**src/rtl/key_pkg.sv**
```systemverilog
`default_nettype none
// ============================================================================
//  Module      : key_pkg
//  Description : Shared definitions for the key input path: debounce FSM
//                state encoding and the default 50 MHz timing constants.
//  Ports       : none (package)
//  Revision    : 1.0  initial release
// ============================================================================
package key_pkg;

  // Debounce FSM states. Encoding is fixed so other key-path blocks and
  // debug views can decode a raw state value consistently.
  typedef enum logic [1:0] {
    IDLE         = 2'd0,  // released, stable
    PRESS_WAIT   = 2'd1,  // low seen, qualifying the press
    PRESSED      = 2'd2,  // pressed, stable
    RELEASE_WAIT = 2'd3   // high seen, qualifying the release
  } key_state_e;

  // 20 ms debounce window and 1 s long-press time at a 50 MHz clock.
  localparam int KEY_DEB_CNT_50M  = 1_000_000;
  localparam int KEY_LONG_CNT_50M = 50_000_000;

endpackage
`default_nettype wire

```
**src/rtl/key_sync2.sv**
```systemverilog
`default_nettype none
// ============================================================================
//  Module      : key_sync2
//  Description : Two-flop synchroniser for a single asynchronous pin input.
//                Both flops load RST_VAL on reset, so the synchronised
//                output starts at the pin's inactive level.
//  Ports       : sys_clk   - system clock, rising edge
//                sys_rst_n - asynchronous active-low reset
//                d_i       - raw asynchronous input
//                q_o       - synchronised output (two cycles of latency)
//  Revision    : 1.0  initial release
// ============================================================================
module key_sync2 #(
  parameter logic RST_VAL = 1'b1
) (
  input  logic sys_clk,
  input  logic sys_rst_n,
  input  logic d_i,
  output logic q_o
);

  logic meta_q;
  logic sync_q;

  always_ff @(posedge sys_clk or negedge sys_rst_n) begin
    if (!sys_rst_n) begin
      meta_q <= RST_VAL;
      sync_q <= RST_VAL;
    end else begin
      meta_q <= d_i;
      sync_q <= meta_q;
    end
  end

  assign q_o = sync_q;

endmodule
`default_nettype wire

```
**src/rtl/key_debounce.sv**
```systemverilog
`default_nettype none
// ============================================================================
//  Module      : key_debounce
//  Description : Debounces one raw active-low key. Produces a glitch-free
//                registered level plus one-cycle press, release and
//                long-press pulses.
//  Parameters  : DEB_CNT  - stable synchronised samples needed to accept a
//                           transition (>= 2)
//                LONG_CNT - cycles key_filter must stay low before key_long
//                           fires (> DEB_CNT)
//  Ports       : sys_clk     - system clock, rising edge
//                sys_rst_n   - asynchronous active-low reset
//                key         - raw key pin, 0 = pressed
//                key_filter  - debounced level, 0 = pressed (registered)
//                key_press   - one-cycle pulse as key_filter falls
//                key_release - one-cycle pulse as key_filter rises
//                key_long    - one-cycle pulse, at most once per press
//  Revision    : 1.0  initial release
// ============================================================================
module key_debounce
  import key_pkg::*;
#(
  parameter int DEB_CNT  = KEY_DEB_CNT_50M,
  parameter int LONG_CNT = KEY_LONG_CNT_50M
) (
  input  logic sys_clk,
  input  logic sys_rst_n,
  input  logic key,
  output logic key_filter,
  output logic key_press,
  output logic key_release,
  output logic key_long
);

  localparam int DEB_W  = $clog2(DEB_CNT);
  localparam int LONG_W = $clog2(LONG_CNT + 1);

  localparam logic [DEB_W-1:0]  DEB_LAST  = DEB_W'(DEB_CNT - 1);
  localparam logic [LONG_W-1:0] LONG_LAST = LONG_W'(LONG_CNT - 1);
  localparam logic [LONG_W-1:0] LONG_SAT  = LONG_W'(LONG_CNT);

  logic key_s;

  key_sync2 #(
    .RST_VAL (1'b1)
  ) u_sync (
    .sys_clk   (sys_clk),
    .sys_rst_n (sys_rst_n),
    .d_i       (key),
    .q_o       (key_s)
  );

  key_state_e        state_q,    state_d;
  logic [DEB_W-1:0]  deb_cnt_q,  deb_cnt_d;
  logic [LONG_W-1:0] long_cnt_q, long_cnt_d;
  logic              filter_q,   filter_d;
  logic              press_q,    press_d;
  logic              release_q,  release_d;
  logic              long_q,     long_d;
  logic              long_run;

  always_ff @(posedge sys_clk or negedge sys_rst_n) begin
    if (!sys_rst_n) begin
      state_q    <= IDLE;
      deb_cnt_q  <= '0;
      long_cnt_q <= '0;
      filter_q   <= 1'b1;
      press_q    <= 1'b0;
      release_q  <= 1'b0;
      long_q     <= 1'b0;
    end else begin
      state_q    <= state_d;
      deb_cnt_q  <= deb_cnt_d;
      long_cnt_q <= long_cnt_d;
      filter_q   <= filter_d;
      press_q    <= press_d;
      release_q  <= release_d;
      long_q     <= long_d;
    end
  end

  // Debounce FSM. Any sample opposite to the transition being qualified
  // drops straight back to the stable state, so the window restarts from 0.
  always_comb begin
    state_d   = state_q;
    deb_cnt_d = deb_cnt_q;
    filter_d  = filter_q;
    press_d   = 1'b0;
    release_d = 1'b0;

    case (state_q)
      IDLE: begin
        if (!key_s) begin
          state_d   = PRESS_WAIT;
          deb_cnt_d = '0;
        end
      end
      PRESS_WAIT: begin
        if (key_s) begin
          state_d   = IDLE;
          deb_cnt_d = '0;
        end else if (deb_cnt_q == DEB_LAST) begin
          state_d  = PRESSED;
          filter_d = 1'b0;
          press_d  = 1'b1;
        end else begin
          deb_cnt_d = deb_cnt_q + 1'b1;
        end
      end
      PRESSED: begin
        if (key_s) begin
          state_d   = RELEASE_WAIT;
          deb_cnt_d = '0;
        end
      end
      RELEASE_WAIT: begin
        if (!key_s) begin
          state_d   = PRESSED;
          deb_cnt_d = '0;
        end else if (deb_cnt_q == DEB_LAST) begin
          state_d   = IDLE;
          filter_d  = 1'b1;
          release_d = 1'b1;
        end else begin
          deb_cnt_d = deb_cnt_q + 1'b1;
        end
      end
      default: begin
        state_d   = IDLE;
        deb_cnt_d = '0;
      end
    endcase
  end

  // Long-press timer runs for as long as the press is accepted, including
  // while a release is still being qualified, so release bounce does not
  // restart it. Saturating one past the pulse point guarantees a single
  // key_long per press.
  always_comb begin
    long_run   = (state_q == PRESSED) || (state_q == RELEASE_WAIT);
    long_cnt_d = '0;
    long_d     = 1'b0;
    if (long_run) begin
      long_cnt_d = (long_cnt_q == LONG_SAT) ? long_cnt_q : long_cnt_q + 1'b1;
      long_d     = (long_cnt_q == LONG_LAST);
    end
  end

  assign key_filter  = filter_q;
  assign key_press   = press_q;
  assign key_release = release_q;
  assign key_long    = long_q;

endmodule
`default_nettype wire

```
**config.mk**
```make
export PLATFORM = ihp-sg13g2
export DESIGN_NAME = key_debounce
export DESIGN_NICKNAME = d
export VERILOG_FILES = /design/src/rtl/key_pkg.sv /design/src/rtl/key_sync2.sv /design/src/rtl/key_debounce.sv
export SDC_FILE = /design/constraint.sdc
export NUM_CORES = 1
export LEC_CHECK = 0
export BUFFER_PORTS_ARGS = -buffer_cell sg13g2_buf_2
export CAP_MARGIN = 10
export CORE_MARGIN = 20
export CORE_UTILIZATION = 30
export DETAILED_ROUTE_END_ITERATION = 7
export GPL_TIMING_DRIVEN = 0
export PLACE_DENSITY = 0.54
export SYNTH_ARGS = -nofsm -noshare
export SYNTH_HDL_FRONTEND = slang
export SYNTH_HIERARCHICAL = 1
export SYNTH_SLANG_ARGS = --single-unit
```
**constraint.sdc**
```tcl
create_clock -name sys_clk -period 1.55 [get_ports sys_clk]
set_input_delay 0.31 -clock sys_clk [delete_from_list [all_inputs] [get_ports sys_clk]]
set_output_delay 0.31 -clock sys_clk [all_outputs]
set_load 0.02 [all_outputs]
```
; After elaboration in Yosys (flattened, before gate mapping)
; Cells that the tools add are included.
[totals]
regBits = 54
word_cells = 58
[op_classes]
addsub = 2
eq_ne = 15
muxes = 26
n_reduce_logical = 6
[op_table]
columns = cell, n
row1 = $mux 20, 5
row2 = $pmux 20 s4, 1
row3 = $eq 26x26->1 const B, 2
row4 = $mux 26, 2
row5 = $add 26x1->26 const B, 1
row6 = $add 20x1->20 const B, 1
row7 = $eq 20x20->1 const B, 1
row8 = $mux 2, 6
row9 = $mux 1, 10
row10 = $ne 2x2->1 const B, 5
row11 = $pmux 2 s4, 1
row12 = $reduce_and 5->1, 1
row13 = $eq 2x2->1 const B, 2
row14 = $ne 2x1->1 const B, 2
row15 = $reduce_and 4->1, 1
row16 = $ne 3x2->1 const B, 1
row17 = $ne 3x3->1 const B, 1
row18 = $eq 2x1->1 const B, 1
row19 = $logic_not 2->1, 1
row20 = $pmux 1 s2, 1
row21 = $reduce_and 2->1, 1
row22 = $reduce_bool 2->1, 1
row23 = $logic_or 1x1->1, 1

; Depth between registers and ports, before layout
; Gate-level depths: netlist of the first run.
[depth]
ltp_word = 4
ltp_mapped = 7
depth_no_buf = 6

; Cells and area by module
; The synthesis of the first run kept the hierarchy.
[by_module_without_submodules]
columns = mod, instances, cells_each, area_each_um2, seq_area_each_um2
row1 = key_debounce, 1, 285, 4844.4, 2547.4
row2 = key_sync2, 1, 4, 112.5, 98.0

; Worst setup path before layout of the first run
; No wires, ideal clock.
[synth_timing]
path_kind = register to register
from = register long_cnt_q[1]
to = register long_cnt_q[23]
arrival_time_ps = 1215
required_ps = 1423
slack_ps = 208
path_stages_with_launch = 6
n_path_buf = 0
path_cell_list = dfrbpq_1 nand4_1 nor4_2 nand3_1 or3_1 a21oi_1
[synth_between]
elab_chain_len = 3
word_cells_on_any_way = 5
[synth_lines]
columns = item, line_no
row1 = start: declaration, key_debounce.sv:55  ; logic [LONG_W-1:0] long_cnt_q, long_cnt_d;
row2 = start signal: assignment, key_debounce.sv:74  ; long_cnt_q <= long_cnt_d;
row3 = $add 26x1->26, key_debounce.sv:144  ; long_cnt_d = (long_cnt_q == LONG_SAT) ? long_cnt_q : long_cnt_q + 1'b1;
row4 = $mux 26, key_debounce.sv:144
row5 = $mux 26, key_debounce.sv:143  ; if (long_run) begin
; Parallel ways exist; a longest one is shown, timed or not. The select of a mux whose other input is x is not followed.
; A chain may end at the register's enable or synchronous reset.

; Worst setup path after layout of the first run
[layout_timing]
from = register long_cnt_q[0]
to = register long_cnt_q[23]
; The elaborated chain is that of the path after synthesis.

==> results of run 1 <==
==> critical path, cell delays in order (launching register included) <==
cell      delay [ns]
dfrbpq_1        0.27
nand4_1         0.21
nor4_2          0.20
buf_2           0.19
nand3_1         0.11
buf_4           0.11
or3_1           0.14
a21oi_1         0.07
==> metrics by stage <==
stage / worst slack [ns] / hold slack [ns] / total power [mW]
after CTS: 0.00597 / 0.173 / 2.48
after floorplan: 0.208 / 0.184 / 1.93
final: 0.126 / 0.183 / 2.45
after detailed placement: -0.0507 / 0.187 / 1.97
after global placement: -0.121 / 0.184 / 1.96
after global routing: 0.00971 / 0.156 / 2.52
==> per-layer routing <==
metal	vias up	track usage, %	share of wire (%)
Metal1	1120	-	-
Metal2	971	9.75	53
Metal3	14	6.23	46
Metal4	0	0	0.73
Metal5	-	0	0
==> layout by cell type (no fill, tap or decap) <==
cell / count
inv_2: 2
or4_1: 2
nor2_1: 42
nor4_1: 7
nor3_1: 12
and4_1: 5
nand3_1: 10
inv_1: 17
nand2_1: 20
xor2_1: 16
a221oi_1: 1
and3_1: 5
xnor2_1: 17
nor4_2: 3
buf_2: 7
nand3b_1: 4
nor2b_1: 6
mux2_1: 3
and2_1: 6
nand4_1: 19
o21ai_1: 17
dfrbpq_1: 54
buf_4: 10
nand2b_1: 3
a21oi_1: 10
buf_1: 26
or3_1: 2
==> final timing paths <==
path,startpoint,end,slack [ns],cells after the start
setup / recovery,long_cnt_q[0],long_cnt_q[23],0.13,7
hold / removal,key,u_sync/meta_q,0.18,2
setup reg to reg,long_cnt_q[0],long_cnt_q[23],0.13,7
hold reg to reg,u_sync/meta_q,u_sync/q_o,0.20,0
max in group asynchronous,sys_rst_n,deb_cnt_q[0],0.87,3
min in group asynchronous,sys_rst_n,long_cnt_q[18],0.55,3
==> repair_timing <==
action / in CTS / in global routing
setup buffers: 1 / 1
cloned: 0 / 0
pin swaps: 1 / 1
setup endpoints to repair: 3 / 8
resized for setup: 0 / 2
==> final cells by class <==
type / instances / area share [%]
buffer: 8 / 1.09
clock buffer: 9 / 2.46
clock inverter: 2 / 0.205
inverter: 17 / 1.81
multi-input combinational: 210 / 40.8
sequential: 54 / 49.7
timing repair buffer: 26 / 3.92
==> registers in the layout (all words and copies together), names as in the netlist <==
name,count
key_filter,1
u_sync/meta_q,1
key_release,1
state_q,2
long_cnt_q,26
key_press,1
deb_cnt_q,20
u_sync/q_o,1
key_long,1
==> report_power, final <==
part	switching [mW]	total [mW]	internal, mW
clock	0.296	0.515	0.218
combinational	0.0411	0.0560	0.0149
sequential	0.00330	1.88	1.88
==> cell families after synthesis <==
group | synth area share, %
flops | 53.4
mux | 1.10
compound gates | 5.23
xor+xnor | 9.66
simple gates | 27.5
buf+inv | 3.11
==> metrics.cfg, run 1 <==
[run]
cap_viol_max_count=0

[timing]
drv_fanout=0
skew_ns=0.00481
relSlewSlack_pct=86.1
worst_pin_slew_ns=0.349
finalSetupViolations=0
period_needed_ns=1.42
drv_slew=0
setup_tns_ns=0
hold_viol=0
max_freq_mhz=702
rsz0062_at_grt=no
fin_crit_sh_pct=91.9

[floorplan]
start_util_pct=31.0
fp.dieW_microns=169
placementRows=33
die_area_sq_um=28400
core-area_sq_um=16000
fp.dieH_microns=169
taps=0
ioPinCount=7

[final_layout]
finalNonFillerCells=326
antenna_cells=0
multiInputGateArea_sq_um=2170
area_growth_pct=7.28
utilization_pct=33.3
final_cell_area_sq_um=5320
seq_area_sq_um=2650
nets=329
drive_gt1_share_pct=6.75
fillers=1057

[power_and_ir_drop]
p_per_area_nw_per_um2=461
vdd_drop_max_mv=6.08
p_leak_nw=678

[global_routing]
grt_start_max_net_pins=9
grt_usage_pct=3.89
grt_antenna_before_repair=0
grt_pass1_vias=2201
gr-total-overflow=0
grt_pass1_wl_microns=13000

[cts]
cts_htree_levels=3
cts-root-buf=buf_4
clock_sinks=54
clockBufferDepth=2
tritoncts=built
cts_inserted_buffers=9
clk_pin_slew_ns=0.05
cts_hold_buf=0
insertion_delay_ns=0.24

[yosys]
post_synth_num_cell_types=25
syn_area_sq_um=4960
synth-seq-cells=54
synth_most_common_cell=dfrbpq_1
synthDominantCellAreaShare_pct=53.4
synth_nets=292
synth_area_leader_cell=dfrbpq_1
syn_avg_cell_area_sq_um=17.2
yosysSeqAreaShare_pct=53.4
yosysWarnings=4
synth.area.top_cells=dfrbpq_1, nor2_1, xnor2_1
yosys-top-cells-count=dfrbpq_1, nor2_1, nand2_1
syn_inst=289
synth_top_flop_cell=dfrbpq_1

[drt]
wl_metal4_microns=56
wl_microns=7630
wl_metal3_microns=3540
metal2Wirelength_microns=4030
wl_per_cell_microns=23.4
num_vias=2105
antenna_left=0
dr.pass1.iters=4
drc=0
via_per_inst=6.46
drt_iter0_markers=78

[placement]
numPortBuffers=6
post-dp-hpwl_microns=5570
place_area_sq_um=5140
dp.cells=313
gp_congestion=0.455

[critical_path]
arrival_ns=1.53
cp.required_ns=1.66
crit_path_start_kind=flip-flop
critPathCaptureType=flip-flop
crit_fanout=8
path_class=flip-flop to flip-flop

[run_status]
status=finished clean

[min_path]
hp-class=input port to flip-flop

No activity file was read; power rests on OpenSTA's default activity.
==> run 2: changes to the inputs <==
--- a/config.mk
+++ b/config.mk
@@ -8,10 +8,10 @@
 export BUFFER_PORTS_ARGS = -buffer_cell sg13g2_buf_2
 export CAP_MARGIN = 10
 export CORE_MARGIN = 20
-export CORE_UTILIZATION = 30
+export CORE_UTILIZATION = 55
 export DETAILED_ROUTE_END_ITERATION = 7
 export GPL_TIMING_DRIVEN = 0
-export PLACE_DENSITY = 0.54
+export PLACE_DENSITY = 0.83
 export SYNTH_ARGS = -nofsm -noshare
 export SYNTH_HDL_FRONTEND = slang
 export SYNTH_HIERARCHICAL = 1
==> run 2 against run 1 <==
Critical path depth is the same. Wire length shrank 1.5%. Register-to-register slack lost 0.05 ns. Largest cell class unchanged. Critical path type unchanged.
==> metrics.cfg, run 2 (same netlist as run 1, synthesis figures left out) <==
[floorplan]
core-area_sq_um=8580
fp.dieW_microns=135
start_util_pct=57.8
die_area_sq_um=18200
ioPinCount=7
fp.dieH_microns=135
taps=0
placementRows=24

[timing]
fin_crit_sh_pct=95.4
finalSetupViolations=0
drv_fanout=0
setup_tns_ns=0
skew_ns=0.00548
drv_slew=0
worst_pin_slew_ns=0.410
hold_viol=0
relSlewSlack_pct=83.7
max_freq_mhz=677
period_needed_ns=1.48

[final_layout]
top_register=long_cnt_q
nets=329
mostFrequentLayoutCells=dfrbpq_1, nor2_1, buf_1, nand2_1, nand4_1
antenna_cells=0
reg_top3=long_cnt_q (26), deb_cnt_q (20), state_q (2)
seq_area_sq_um=2650
area_growth_pct=7.10
utilization_pct=61.9
largest_reg_flops=26
finalNonFillerCells=326
drive_gt1_share_pct=6.75
final_cell_area_sq_um=5310
final_common_cell=dfrbpq_1
fillers=425
multiInputGateArea_sq_um=2160

[critical_path]
critPathCaptureType=flip-flop
cpPeakStageDelay_ns=0.26
crit_path_start_kind=flip-flop
cp_slowest_cell=dfrbpq_1
path_class=flip-flop to flip-flop
arrival_ns=1.60
path_delay_family=simple AND/OR/NAND/NOR gates
cp_num_buf_inv=2
crit_fanout=8
crit_chain=nand4_1, buf_2, nor4_2, buf_2, nand4_1, nor2_1, mux2_1
cp.required_ns=1.67
reg2regPathDepth=7
critical_path_cell_count=7

[drt]
wl_metal4_microns=183
dr.pass1.iters=4
wl_per_cell_microns=23.1
drc=0
metal2Wirelength_microns=4100
wl_microns=7520
num_vias=2126
drt_iter0_markers=175
via_per_inst=6.52
wl_metal3_microns=3230
antenna_left=0

[power_and_ir_drop]
pwr-share-clk_pct=20.5
p_leak_nw=226
sw_frac_of_total_pct=13.4
internal_power_mw=2.11
power.total_mw=2.44
power.switching_uw=326
vdd_drop_max_mv=4.16
p_per_area_nw_per_um2=460
seqPwrFrac_pct=77.2
p_comb_share_pct=2.3

[run]
cap_viol_max_count=0

[placement]
numPortBuffers=6
place_area_sq_um=5140
post-dp-hpwl_microns=5580
gp_congestion=0.461
dp.cells=313

[cts]
clock_sinks=54
clk_pin_slew_ns=0.05
cts-root-buf=buf_4
tritoncts=built
insertion_delay_ns=0.24
cts_htree_levels=3
cts_inserted_buffers=9
clockBufferDepth=2

[global_routing]
grt_usage_pct=6.03
grt_pass1_wl_microns=12700
grt_pass1_vias=2160
grt_start_max_net_pins=9
gr-total-overflow=0
grt_antenna_before_repair=0

[run_status]
status=finished clean

[min_path]
hp-class=input port to flip-flop
hold_depth=2

run 2: cell count changes in the layout (fill, tap and decap cells not counted):
cell,delta
buf_2,+1
nor4_1,+1
buf_1,-1
nor4_2,-1
run 2: final timing paths:
check / startpoint / to / slack (ns)
worst max-delay path: long_cnt_q[0] / long_cnt_q[22] / 0.07
worst min-delay path: key / u_sync/meta_q / 0.17
worst max register to register: long_cnt_q[0] / long_cnt_q[22] / 0.07
worst min register to register: u_sync/meta_q / u_sync/q_o / 0.20
max in group asynchronous: sys_rst_n / deb_cnt_q[5] / 0.88
min in group asynchronous: sys_rst_n / deb_cnt_q[16] / 0.53
run 2: cell type report:
type | count | share of cell area, %
plain buffers | 8 | 1.09
clock buffers | 9 | 2.46
clock inverters | 2 | 0.205
inverters | 17 | 1.81
multi-input cells | 210 | 40.6
flip-flops and latches | 54 | 49.8
repair buffers | 26 | 3.96
run 2: what timing repair did:
action	4_1_cts	5_1_grt
hold buffers	0	0
gates resized for setup	0	1
setup buffers	1	1
setup endpoints to repair	2	7
hold endpoints to repair	0	0
pin swaps	1	2
run 2: power groups by stage:
stage	Combinational, mW	Sequential [mW]	Clock [mW]
4_1_cts	0.0569	1.88	0.512
2_1_floorplan	0.0220	1.91	0
3_3_place_gp	0.0456	1.91	0
3_5_place_dp	0.0564	1.91	0
6_report	0.0563	1.88	0.499
5_1_grt	0.0628	1.88	0.568
run 2: through the flow:
step,hold slack [ns],setup slack [ns]
finish,0.175,0.0719
global route,0.150,-0.0129
CTS,0.169,0.0328
detailed placement,0.184,0.00546
global placement,0.184,-0.0439
floorplan,0.184,0.208
run 2: layer usage:
metal / vias up / track usage [%] / part of all wire (%)
Metal1: 1114 / - / -
Metal2: 976 / 16.2 / 55
Metal3: 36 / 8.86 / 43
Metal4: 0 / 0 / 2.4
Metal5: - / 0 / 0
run 2: worst reg2reg max path: cells and delay by family (launching register included):
kind          cells  stage delay [ns]
mux               1             0.19
simple gates      4             0.61
buf+inv           2             0.32
flops             1             0.26
==> run 3: changes to the inputs <==
--- a/config.mk
+++ b/config.mk
@@ -10,8 +10,7 @@
 export CORE_MARGIN = 20
 export CORE_UTILIZATION = 55
 export DETAILED_ROUTE_END_ITERATION = 7
-export GPL_TIMING_DRIVEN = 0
-export PLACE_DENSITY = 0.83
+export PLACE_DENSITY = 0.85
 export SYNTH_ARGS = -nofsm -noshare
 export SYNTH_HDL_FRONTEND = slang
 export SYNTH_HIERARCHICAL = 1
==> run 3 against run 2 <==
Via count decreased by 2.8%. Die area stayed put. Combinational power fell by 9.1%. Critical endpoint is now long_cnt_q[18]. Global-route usage is 0.50 points lower. Core utilization down 0.57 points. Largest power group unchanged.
==> metrics.cfg, run 3 (same netlist as run 1, synthesis figures left out) <==
[placement]
numPortBuffers=6
place_worst_setup_slack_ns=0.180
gp_congestion=0.461
post-dp-hpwl_microns=5160

[timing]
hold_viol=0
rsz0062_at_grt=no
drv_slew=0
period_needed_ns=1.39
worst_pin_slew_ns=0.343
fin_ws_ns=0.157
setup_tns_ns=0
fin_crit_sh_pct=89.9
skew_ns=0.00521
max_freq_mhz=718
drv_fanout=0
finalSetupViolations=0
relSlewSlack_pct=86.3

[drt]
via_per_inst=6.46
drt_iter0_markers=92
metal2Wirelength_microns=3640
num_vias=2066
dr.pass1.iters=4
wl_metal4_microns=161
wl_microns=6790
antenna_left=0
wl_per_cell_microns=21.2
drc=0
wl_metal3_microns=2980

[final_layout]
top_register=long_cnt_q
antenna_cells=0
final_common_cell=dfrbpq_1
largest_reg_flops=26
area_growth_pct=6.11
nets=323
reg_top3=long_cnt_q (26), deb_cnt_q (20), state_q (2)
drive_gt1_share_pct=6.88
mostFrequentLayoutCells=dfrbpq_1, nor2_1, nand2_1, nand4_1, buf_1

[critical_path]
cp.required_ns=1.66
path_class=flip-flop to flip-flop
crit_chain=nand4_1, nor4_2, buf_1, nand4_1, xor2_1, nor2_1
cp_slowest_cell=dfrbpq_1
critPathCaptureType=flip-flop
cp_num_buf_inv=1
arrival_ns=1.50
crit_fanout=8
cpPeakStageDelay_ns=0.26
crit_path_start_kind=flip-flop
crit_top_cell=nand4_1
path_delay_family=simple AND/OR/NAND/NOR gates

[global_routing]
gr-total-overflow=0
grt_usage_pct=5.53
grt_pass1_vias=2110
grt_start_max_net_pins=9
grt_antenna_before_repair=0
grt_pass1_wl_microns=11500

[power_and_ir_drop]
internal_power_mw=2.11
vdd_drop_max_mv=2.65
power.switching_uw=321
power.total_mw=2.43
p_comb_share_pct=2.1
p_leak_nw=227
sw_frac_of_total_pct=13.2
p_per_area_nw_per_um2=463
pwr-share-clk_pct=20.4
seqPwrFrac_pct=77.5

[floorplan]
ioPinCount=7
taps=0
start_util_pct=57.8
placementRows=24
core-area_sq_um=8580
fp.dieW_microns=135
fp.dieH_microns=135
die_area_sq_um=18200

[cts]
cts_hold_buf=0
cts_htree_levels=3
clockBufferDepth=2
cts_resized=0
insertion_delay_ns=0.24
cts_inserted_buffers=9
clk_pin_slew_ns=0.05
clock_sinks=54
postCtsSetupBuffers=0
tritoncts=built
cts-root-buf=buf_4

[min_path]
hp-class=input port to flip-flop

[run_status]
status=finished clean

[run]
cap_viol_max_count=0

-- run 3: cell types whose count changed in the layout (fill, tap and decap cells not counted), sizes merged --
cell	change
buf	-6
-- run 3: through the flow --
stage | area (sq um) | hold slack (ns) | instances | utilization, %
6_report | 5260 | 0.181 | 320 | 61.3
5_1_grt | 5260 | 0.157 | 320 | 61.3
4_1_cts | 5260 | 0.171 | 320 | 61.3
3_3_place_gp | 5120 | 0.185 | 309 | 59.7
3_5_place_dp | 5120 | 0.184 | 309 | 59.7
2_1_floorplan | 4960 | 0.184 | 289 | -
-- run 3: cell type report --
type / instances / area [sq um]
Clock inverter: 2 / 10.9
Timing Repair Buffer: 28 / 220
Multi-Input combinational cell: 210 / 2160
Clock buffer: 9 / 131
Sequential cell: 54 / 2650
Inverter: 17 / 96.2
Fill cell: 440 / 3320
-- run 3: power by group through the flow --
stage	clock network (mW)	logic [mW]	registers, mW
2_1_floorplan	0	0.0220	1.91
3_3_place_gp	0	0.0502	1.91
3_5_place_dp	0	0.0514	1.91
4_1_cts	0.510	0.0515	1.89
5_1_grt	0.558	0.0565	1.88
6_report	0.497	0.0512	1.89
-- run 3: final timing paths --
kind | from | end | slack (ns) | depth (start not counted)
worst min-delay path | key | u_sync/meta_q | 0.18 | 2
worst max-delay path | long_cnt_q[0] | long_cnt_q[18] | 0.16 | 6
worst max register to register | long_cnt_q[0] | long_cnt_q[18] | 0.16 | 6
worst min register to register | u_sync/meta_q | u_sync/q_o | 0.20 | 0
max in group asynchronous | sys_rst_n | u_sync/q_o | 0.81 | 3
min in group asynchronous | sys_rst_n | long_cnt_q[13] | 0.29 | 1
-- run 3: worst reg2reg max path: stages, from the launching register on --
cell      delay [ns]
dfrbpq_1        0.26
nand4_1         0.21
nor4_2          0.23
buf_1           0.20
nand4_1         0.16
xor2_1          0.12
nor2_1          0.07
-- run 3: per-layer routing --
layer	up-vias	GRT usage [%]	part of all wire, %
Metal1	1104	-	-
Metal2	932	14.4	54
Metal3	30	8.26	44
Metal4	0	0.264	2.4
Metal5	-	0	0
